`src/rtl/mar_seq.sv`:
```
// Sequencing memory address register: load/clear plus inc/dec/offset-add and a
// shadow register for save/restore/swap. All outputs come straight from flops.
module mar_seq #(
    parameter int ADDR_WIDTH = 8,
    parameter int STEP       = 1,
    parameter int SATURATE   = 0
) (
    input  logic                  clk,
    input  logic                  rst,
    input  logic                  sclr,
    input  logic                  ena,
    input  logic [2:0]            op,
    input  logic [ADDR_WIDTH-1:0] d,
    input  logic [ADDR_WIDTH-1:0] off,
    output logic [ADDR_WIDTH-1:0] q,
    output logic [ADDR_WIDTH-1:0] shadow_q,
    output logic                  ovf,
    output logic                  ovf_sticky
);

    localparam int AW = ADDR_WIDTH;

    localparam logic [2:0] OP_HOLD    = 3'b000;
    localparam logic [2:0] OP_LOAD    = 3'b001;
    localparam logic [2:0] OP_INC     = 3'b010;
    localparam logic [2:0] OP_DEC     = 3'b011;
    localparam logic [2:0] OP_ADD     = 3'b100;
    localparam logic [2:0] OP_SAVE    = 3'b101;
    localparam logic [2:0] OP_RESTORE = 3'b110;
    localparam logic [2:0] OP_SWAP    = 3'b111;

    // Two guard bits: the true sum of an unsigned address and a signed delta spans
    // -2**(AW-1) .. 2**AW-1 + 2**(AW-1), which one extra bit cannot hold.
    localparam logic signed [AW+1:0] STEP_X = (AW+2)'(STEP);

    logic [AW-1:0]          addr_q, addr_d;
    logic [AW-1:0]          shadow_d;
    logic                   ovf_q, ovf_d;
    logic                   sticky_q, sticky_d;
    logic signed [AW+1:0]   delta;
    logic signed [AW+1:0]   sum;
    logic                   fault;
    logic [AW-1:0]          arith_res;

    always_comb begin
        case (op)
            OP_INC:  delta = STEP_X;
            OP_DEC:  delta = -STEP_X;
            default: delta = $signed({{2{off[AW-1]}}, off});
        endcase
        sum   = $signed({2'b00, addr_q}) + delta;
        // Negative sets the top bit; above all-ones sets bit AW while staying positive.
        fault = sum[AW+1] | sum[AW];
    end

    generate
        if (SATURATE != 0) begin : g_sat
            assign arith_res = sum[AW+1] ? '0 : (sum[AW] ? '1 : sum[AW-1:0]);
        end else begin : g_wrap
            assign arith_res = sum[AW-1:0];
        end
    endgenerate

    always_comb begin
        addr_d   = addr_q;
        shadow_d = shadow_q;
        ovf_d    = ovf_q;
        sticky_d = sticky_q;
        if (sclr) begin
            addr_d   = '0;
            shadow_d = '0;
            ovf_d    = 1'b0;
            sticky_d = 1'b0;
        end else if (ena) begin
            ovf_d = 1'b0;
            case (op)
                OP_LOAD: addr_d = d;
                OP_INC, OP_DEC, OP_ADD: begin
                    addr_d   = arith_res;
                    ovf_d    = fault;
                    sticky_d = sticky_q | fault;
                end
                OP_SAVE:    shadow_d = addr_q;
                OP_RESTORE: addr_d   = shadow_q;
                OP_SWAP: begin
                    addr_d   = shadow_q;
                    shadow_d = addr_q;
                end
                default: ; // OP_HOLD
            endcase
        end
    end

    always_ff @(posedge clk or posedge rst) begin
        if (rst) begin
            addr_q   <= '0;
            shadow_q <= '0;
            ovf_q    <= 1'b0;
            sticky_q <= 1'b0;
        end else begin
            addr_q   <= addr_d;
            shadow_q <= shadow_d;
            ovf_q    <= ovf_d;
            sticky_q <= sticky_d;
        end
    end

    assign q          = addr_q;
    assign ovf        = ovf_q;
    assign ovf_sticky = sticky_q;

endmodule
```
`config.mk`:
```
export PLATFORM = asap7
export DESIGN_NAME = mar_seq
export DESIGN_NICKNAME = d
export VERILOG_FILES = /design/src/rtl/mar_seq.sv
export SDC_FILE = /design/constraint.sdc
export NUM_CORES = 1
export LEC_CHECK = 0
export BUFFER_PORTS_ARGS = -buffer_cell BUFx2_ASAP7_75t_R
export CAP_MARGIN = 10
export CORE_MARGIN = 1.2
export CORE_UTILIZATION = 39
export CORNER = WC
export DETAILED_ROUTE_END_ITERATION = 16
export SYNTH_ARGS = -nofsm -noshare
export SYNTH_HDL_FRONTEND = slang
export SYNTH_SLANG_ARGS = --single-unit
```
`constraint.sdc`:
```
# times in ps, capacitances in fF
create_clock -name clk -period 778 [get_ports clk]
set_input_delay 155.6 -clock clk [delete_from_list [all_inputs] [get_ports clk]]
set_output_delay 155.6 -clock clk [all_outputs]
set_load 1 [all_outputs]
```
# Word level (Yosys, flattened, before mapping)

Cells that the tools add are included.

Register bits: 18
Bits of input ports: 23
Output and inout bits: 18
Logic and storage cells: 37

Add/sub/neg operators: 1
Equal/unequal tests: 7
Multiplexer cells: 13
Bitwise logic cells: 2
Reductions and logical operators: 10

Operators with widths:

| operator           | count |
|---|---|
| $mux 8             | 5 |
| $pmux 8 s3         | 1 |
| $pmux 10 s2        | 1 |
| $eq 3x3->1 const B | 4 |
| $add 9x10->10      | 1 |
| $eq 3x2->1 const B | 2 |
| $mux 1             | 6 |
| $reduce_and 2->1   | 3 |
| $reduce_bool 2->1  | 3 |
| $reduce_bool 4->1  | 1 |
| $reduce_or 2->1    | 2 |
| $eq 3x1->1 const B | 1 |
| $reduce_or 3->1    | 1 |
| $or 1x1->1         | 2 |

# Logic depth before layout (Yosys ltp)

Gate-level depths: netlist of run 1.

Word-level depth: 8
Gate-level depth with buffers: 11
Gate-level depth less buffers: 10

# Worst setup path before layout of run 1

OpenSTA, ideal clock, no wires.

Path kind: input to register
From: in op[0]
To: reg sticky_q, in the netlist ovf_sticky
Setup time: 39.2 ps
Arrival time: 579.1 ps
Data required time: 738.8 ps
Path slack: 159.7 ps
Stages on the path: 11
Path buffers: 1
Cell sequence: INVx2 > OR3x2 > BUFx4f > NAND2x1 > FAx1 > AO21x1 > AO32x1 > AND2x2 > OA21x2 > XNOR2x2 > OAI22x1

Cells in the longest elaborated chain, start to end: 8
Elaborated cells between the ends (all ways): 13
Classes of those cells: add/sub: 1; eq/ne: 3; mux: 4; bitwise: 2; reduce/logical: 3

RTL lines:

| element              | line   | source |
|---|---|---|
| start, declared      | 12     | `input logic [2:0] op,` |
| $eq 3x2->1           | 46, 76 |  |
| $pmux 10 s2          | 46     | `case (op)` |
| $add 9x10->10        | 51     | `sum = $signed({2'b00, addr_q}) + delta;` |
| $or 1x1->1           | 53     | `fault = sum[AW+1] \| sum[AW];` |
| $or 1x1->1           | 81     | `sticky_d = sticky_q \| fault;` |
| $mux 1               | 76     | `case (op)` |
| $mux 1               | 74     | `end else if (ena) begin` |
| $mux 1               | 69     | `if (sclr) begin` |
| end signal, assigned | 104    | `sticky_q <= sticky_d;` |
| end, declared        | 39     | `logic sticky_q, sticky_d;` |

Parallel ways exist; a longest one is shown, timed or not. The select of a mux whose other input is x is not followed.
A chain may end at the register's enable or synchronous reset.

# Worst setup path in the final report of run 1

From: in op[1]
To: reg addr_q[6], in the netlist q[6]

Cells in the longest elaborated chain, start to end: 6
Elaborated cells between the ends (all ways): 15
Classes of those cells: add/sub: 1; eq/ne: 6; mux: 4; reduce/logical: 4

RTL lines:

| element              | line   | source |
|---|---|---|
| $eq 3x2->1           | 46, 76 |  |
| $pmux 10 s2          | 46     |  |
| $add 9x10->10        | 51     |  |
| $pmux 8 s3           | 76     |  |
| $mux 8               | 74     |  |
| $mux 8               | 69     |  |
| end signal, assigned | 101    | `addr_q <= addr_d;` |
| end, declared        | 36     | `logic [AW-1:0] addr_q, addr_d;` |

Parallel ways exist; a longest one is shown, timed or not. The select of a mux whose other input is x is not followed.

==> results of run 1 <==
layout by cell type, fill, tap and decap left out, types with 5 or more instances in the layout:
cell         netlist  routed
OR3x1              7       7
OAI21x1            7       7
TIEHIx1            1      18
AND3x1             6       6
OA211x2            8       8
OA21x2            13      13
AND4x1             5       5
INVx1             25      25
AND2x2             6       6
BUFx2              9      44
AO22x1             5       5
OAI22x1           17      17
NAND2x1           14      14
DFFASRHQNx1       18      18
AO21x1            13      13
metrics by stage:
| step | area, um^2 | setup WS, ps | total power, W | hold WS, ps |
|---|---|---|---|---|
| after detailed placement | 29.8 | 69.8 | 0.0000378 | 86.5 |
| final | 30.0 | 141 | 0.0000466 | 85.1 |
| after CTS | 30.0 | 144 | 0.0000468 | 85.5 |
| after floorplan | 25.9 | 160 | 0.0000333 | 79.6 |
| after global placement | 29.8 | 78.9 | 0.0000378 | 83.4 |
| after global routing | 30.0 | 120 | 0.0000487 | 91.0 |
final cells by class:
class                      instances  area, um^2
fill                             363        32.6
timing repair buffer              41        2.99
tie                               18       0.787
sequential                        18        6.82
inverter                          30        1.44
tap                               58        1.69
clock buffer                       3       0.219
multi-input combinational        140        16.0
state kept, by name, summed over array words and instances, names as in the netlist:
name and flops:
ovf_sticky 1, ovf 1, shadow_q 8, q 8
logic make-up (layout without fill, tap and decap cells):
| kind of cell | after synthesis | count (layout) |
|---|---|---|
| other cells | 1 | 18 |
| simple gates | 53 | 53 |
| fa+ha+maj | 4 | 4 |
| xor+xnor | 7 | 7 |
| flops | 18 | 18 |
| compound gates | 76 | 76 |
| buf+inv | 41 | 74 |
power by group through the flow:
stage | Combinational, W | Sequential [W] | Clock [W]
4_1_cts | 0.0000222 | 0.0000152 | 0.00000936
6_report | 0.0000222 | 0.0000152 | 0.00000927
2_1_floorplan | 0.0000182 | 0.0000152 | 0
3_5_place_dp | 0.0000222 | 0.0000156 | 0
5_1_grt | 0.0000235 | 0.0000153 | 0.00000998
3_3_place_gp | 0.0000222 | 0.0000156 | 0
metal layers:
layer / share of wire [%] / GRT usage, % / vias to the layer above
M5: 3.6 / 2.02 / 0
M1: - / - / 802
M2: 42 / 15.2 / 1135
M7: 0 / 0 / -
M4: 7.9 / 1.40 / 23
M3: 47 / 12.2 / 102
M6: 0 / 0 / 0
final timing paths:
check	startpoint	end	slack [ps]	cells past startpoint
max reg2reg	q[4]$_DFFE_PP0P_	q[7]$_DFFE_PP0P_	200	8
max	op[1]	q[6]$_DFFE_PP0P_	141	11
min reg2reg	ovf_sticky$_DFFE_PP0P_	ovf_sticky$_DFFE_PP0P_	85	1
min	ovf_sticky$_DFFE_PP0P_	ovf_sticky$_DFFE_PP0P_	85	1
min in group asynchronous	rst	shadow_q[1]$_DFFE_PP0P_	142	2
max in group asynchronous	rst	ovf_sticky$_DFFE_PP0P_	583	2
==> results.yml, run 1 <==
status:
  outcome: "finished clean"
power:
  ir_drop_v: 0.000409
  p_sw_w: 0.0000194
  switching_share_pct: 41.6
  pwr-share-clk_pct: 19.9
  comb_power_share_pct: 47.5
  p_leak_nw: 313
  powerDensity_nw_per_um2: 1560
  intPower_w: 0.0000269
  seqPwrFrac_pct: 32.6
synth:
  yosys-top-cells-area: "DFFASRHQNx1, OAI22x1, OA21x2"
  synthArstFlopShare_pct: 100
  synth_comb_area_leader: "compound AO/OA/AOI/OAI gates"
  synth-simple-area-share_pct: 19.6
  synth_compound_area_share_pct: 37.2
  syn_area_per_cell_um2: 0.126
  synth_cell_types: 35
  synth_ff_type: "DFFASRHQNx1"
  synth_common_cells: "INVx1, DFFASRHQNx1, OAI22x1"
  yosysMostFrequentCell: "INVx1"
  syn_area_um2: 25.2
  ys_seq_area_share_pct: 27.1
  synth_fa_ha_area_share_pct: 2.37
  synthXorXnorAreaFrac_pct: 4.46
  synth_cells: 200
  yosys_warnings: 1
  synth.top_cell.area_share_pct: 27.1
  synth_seq_cells: 18
  synth_top_cell_by_area: "DFFASRHQNx1"
route:
  dr_wl_m4_um: 44
  avgRoutedWirePerCell_um: 1.81
  drtIter0Drc: 80
  wl_m2_um: 233
  viasPerCell: 6.69
  antenna_left: 0
  dr.pass1.iters: 4
  wl_m3_um: 260
  vias: 2062
  routed_wl_um: 558
  drc: 0
timing:
  setup_viol: 0
  finalSetupTns_ps: 0
  period_share_pct: 81.9
  skew_ps: 5.73
  slew_viol_final: 0
  hold_viol: 0
  fmax_ghz: 1.57
  slew_headroom_pct: 25.3
  period_minus_slack_ps: 637
  tightest_slew_ps: 239
  rsz0062_at_grt: "false"
floorplan:
  die-width_um: 10.4
  io_pins: 41
  initial_utilization_pct: 40.3
  die_area_um2: 109
  rows: 29
  fp.dieH_um: 10.4
  core_region_area_um2: 62.6
clock_tree:
  numCtsBuffers: 3
  clk_pin_slew_worst_paths_ps: 44
  clockRootBuffer: "BUFx2"
  hold_buffers: 0
  cts-resized-gates: 0
  cts_max_path_buffers: 2
  insertion_delay_ps: 65
  postCtsSetupRepairBufs: 0
  cts.sinks: 18
  htree_levels: 1
  cts_tree: "built"
setup_path:
  critPathMaxFanout: 15
  crit_path_end_kind: "flip-flop"
  arrival_ps: 675
  critPathBufInv: 2
  crit_family: "simple AND/OR/NAND/NOR gates"
  critPathLaunchType: "primary input"
  max_stage_delay_ps: 87
  cp_common_cell: "OR3x1"
  crit_type: "in2reg"
  crit_chain: "BUFx2, INVx4, OR3x2, NAND2x1, FAx1, AO21x1, AO32x1, AOI211x1, OR3x1, AND4x1, OR3x1"
  required_ps: 815
  slowest_stage: "OR3x2"
place:
  place_congestion: 0.534
  place_hpwl_um: 459
  io_buffers: 40
  dp.cells: 305
finish:
  final_util_pct: 47.9
  final_cell_count_no_fill: 308
  area_growth_pct: 19.0
  nNetsFinal: 276
  drive_gt1_share_pct: 37.6
  diodes: 0
hold_path:
  hp-class: "reg2reg"
global_route:
  grt_pass1_wl_um: 905
  grt_start_max_net_pins: 21
  grt_pass1_vias: 1847
  track_usage_pct: 6.36
  grt-ovfl-total: 0
job:
  maxCapViolCount: 0
Note: power is estimated with default switching activity, not from simulation.
==> run 2, diff against run 1 <==
--- a/config.mk
+++ b/config.mk
@@ -5,6 +5,7 @@
 export SDC_FILE = /design/constraint.sdc
 export NUM_CORES = 1
 export LEC_CHECK = 0
+export ABC_AREA = 1
 export BUFFER_PORTS_ARGS = -buffer_cell BUFx2_ASAP7_75t_R
 export CAP_MARGIN = 10
 export CORE_MARGIN = 1.2
==> constraint.sdc (replaced) <==
# times in ps, capacitances in fF
create_clock -name clk -period 540 [get_ports clk]
set_input_delay 108 -clock clk [delete_from_list [all_inputs] [get_ports clk]]
set_output_delay 108 -clock clk [all_outputs]
set_load 1 [all_outputs]
==> results.yml, run 2 <==
timing:
  hold_slack_ps: 59.9
  setup_viol: 0
  skew_ps: 5.83
  slew_viol_final: 0
  period_minus_slack_ps: 452
  setup_slack_ps: 88.2
  rsz0062_at_grt: "false"
  tightest_slew_ps: 251
  period_share_pct: 83.7
  slew_headroom_pct: 21.5
  finalSetupTns_ps: 0
  hold_viol: 0
  fmax_ghz: 2.21
route:
  vias: 1910
  viasPerCell: 5.95
  avgRoutedWirePerCell_um: 1.72
  drc: 0
  wl_m2_um: 251
  dr_wl_m4_um: 25
  drtIter0Drc: 24
  dr.pass1.iters: 2
  wl_m3_um: 253
  routed_wl_um: 553
  antenna_left: 0
global_route:
  grt-ovfl-total: 0
  grt_pass1_wl_um: 897
  grt-busiest-layer: "M2"
  grt_pass1_vias: 1822
  grtUsagem2_pct: 15.4
  grt_start_max_net_pins: 19
  grt.m4_usage_pct: 1.90
  track_usage_pct: 6.36
  gr-usage-m3_pct: 11.8
clock_tree:
  cts-resized-gates: 0
  clockRootBuffer: "BUFx2"
  clk_pin_slew_worst_paths_ps: 52
  postCtsSetupRepairBufs: 0
  cts_tree: "built"
  cts_max_path_buffers: 2
  insertion_delay_ps: 69
  numCtsBuffers: 3
  cts.sinks: 18
  htree_levels: 1
  hold_buffers: 0
place:
  pre_cts_ws_ps: 8.13
  io_buffers: 40
  placed_cell_area_um2: 30.7
  place_congestion: 0.526
  place_hpwl_um: 451
synth:
  synth_ff_type: "DFFASRHQNx1"
  synth_top_cell_by_area: "DFFASRHQNx1"
  syn_area_per_cell_um2: 0.129
  yosys_warnings: 1
  synth_seq_cells: 18
  synthArstFlopShare_pct: 100
  ys_seq_area_share_pct: 26.9
  synth.top_cell.area_share_pct: 26.9
  yosysMostFrequentCell: "INVx1"
  syn_area_um2: 25.4
  synth_cells: 197
  synth_common_cells: "INVx1, AOI21x1, OAI21x1"
  synth_cell_types: 33
  yosys-top-cells-area: "DFFASRHQNx1, AO22x1, AOI21x1"
finish:
  diodes: 0
  layout_commonest_cell: "BUFx2"
  area_growth_pct: 22.6
  final_cell_mix: "BUFx2, INVx1, OAI21x1, AOI21x1, AO22x1"
  finalInstanceArea_um2: 31.1
  num-fill-cells: 384
  drive_gt1_share_pct: 31.2
  nNetsFinal: 288
setup_path:
  required_ps: 581
  crit_family: "simple AND/OR/NAND/NOR gates"
  cp-startpoint: "op[2]"
  critPathBufInv: 2
  critPathMaxFanout: 7
  max_stage_delay_ps: 65
  slowest_stage: "BUFx2"
  crit_path_end_kind: "flip-flop"
  rr_startpoint: "q[1]$_DFFE_PP0P_"
  arrival_ps: 493
  crit_chain: "BUFx2, BUFx2, OAI21x1, NAND2x1, NAND2x1, NAND2x1, OAI21x1, OA21x2, AND2x2, OAI21x1"
  crit_type: "in2reg"
  critPathLaunchType: "primary input"
hold_path:
  min_from: "sclr"
  hp-class: "in2reg"
power:
  ir_drop_v: 0.000738
  powerDensity_nw_per_um2: 2700
  p_leak_nw: 311
status:
  outcome: "finished clean"
floorplan:
  io_pins: 41
  initial_utilization_pct: 40.5
  die-width_um: 10.5
  fp.dieH_um: 10.5
  die_area_um2: 110
  core_region_area_um2: 62.6
  rows: 29
job:
  maxCapViolCount: 0
run 2: final timing paths:
kind / end / slack [ps] / cells past startpoint
setup / recovery: q[6]$_DFFE_PP0P_ / 88 / 10
hold / removal: ovf$_DFFE_PP0P_ / 60 / 2
setup reg to reg: q[6]$_DFFE_PP0P_ / 135 / 7
hold reg to reg: ovf_sticky$_DFFE_PP0P_ / 85 / 1
max in group asynchronous: ovf$_DFFE_PP0P_ / 393 / 2
min in group asynchronous: shadow_q[3]$_DFFE_PP0P_ / 95 / 2
run 2: layout make-up:
| cell class | count | area [um^2] | share of cell area (%) |
|---|---|---|---|
| multi-input combinational | 135 | 15.8 | 50.9 |
| clock buffer | 4 | 0.394 | 1.27 |
| tap | 58 | 1.69 | 5.44 |
| inverter | 39 | 1.94 | 6.24 |
| timing repair buffer | 49 | 3.65 | 11.7 |
| sequential | 18 | 6.82 | 21.9 |
| tie | 18 | 0.787 | 2.53 |
run 2: per-layer routing:
layer / vias up / part of all wire, %
M7: - / 0
M2: 1037 / 45
M3: 76 / 46
M5: 0 / 4.0
M4: 25 / 4.5
M1: 772 / -
M6: 0 / 0
run 2: metrics by stage:
stage               cells  total power (W)  util (%)
floorplan             214        0.0000568         -
global placement      317        0.0000651      49.1
detailed placement    317        0.0000651      49.1
CTS                   321        0.0000847      49.7
global route          321        0.0000880      49.7
finish                321        0.0000840      49.7
run 2: logic make-up after synthesis:
family                   synth area share, %
AO/OA/AOI/OAI                           36.6
XOR/XNOR                                3.16
adder cells (fa/ha/maj)                0.805
buffers and inverters                   10.6
flip-flops                              26.9
other                                  0.172
AND/OR/NAND/NOR                         21.8
run 2: report_power, final:
part / total (W) / switching [W] / internal, W
clock network: 0.0000197 / 0.0000104 / 0.00000934
registers: 0.0000229 / 0.00000190 / 0.0000210
logic: 0.0000414 / 0.0000239 / 0.0000172
run 2: worst register-to-register path: stages, from the launching register on:
cell         delay (ps)
DFFASRHQNx1         100
INVx1                54
FAx1                 59
AOI21x1              41
OAI21x1              30
OA21x2               44
AND2x2               32
OAI21x1              19
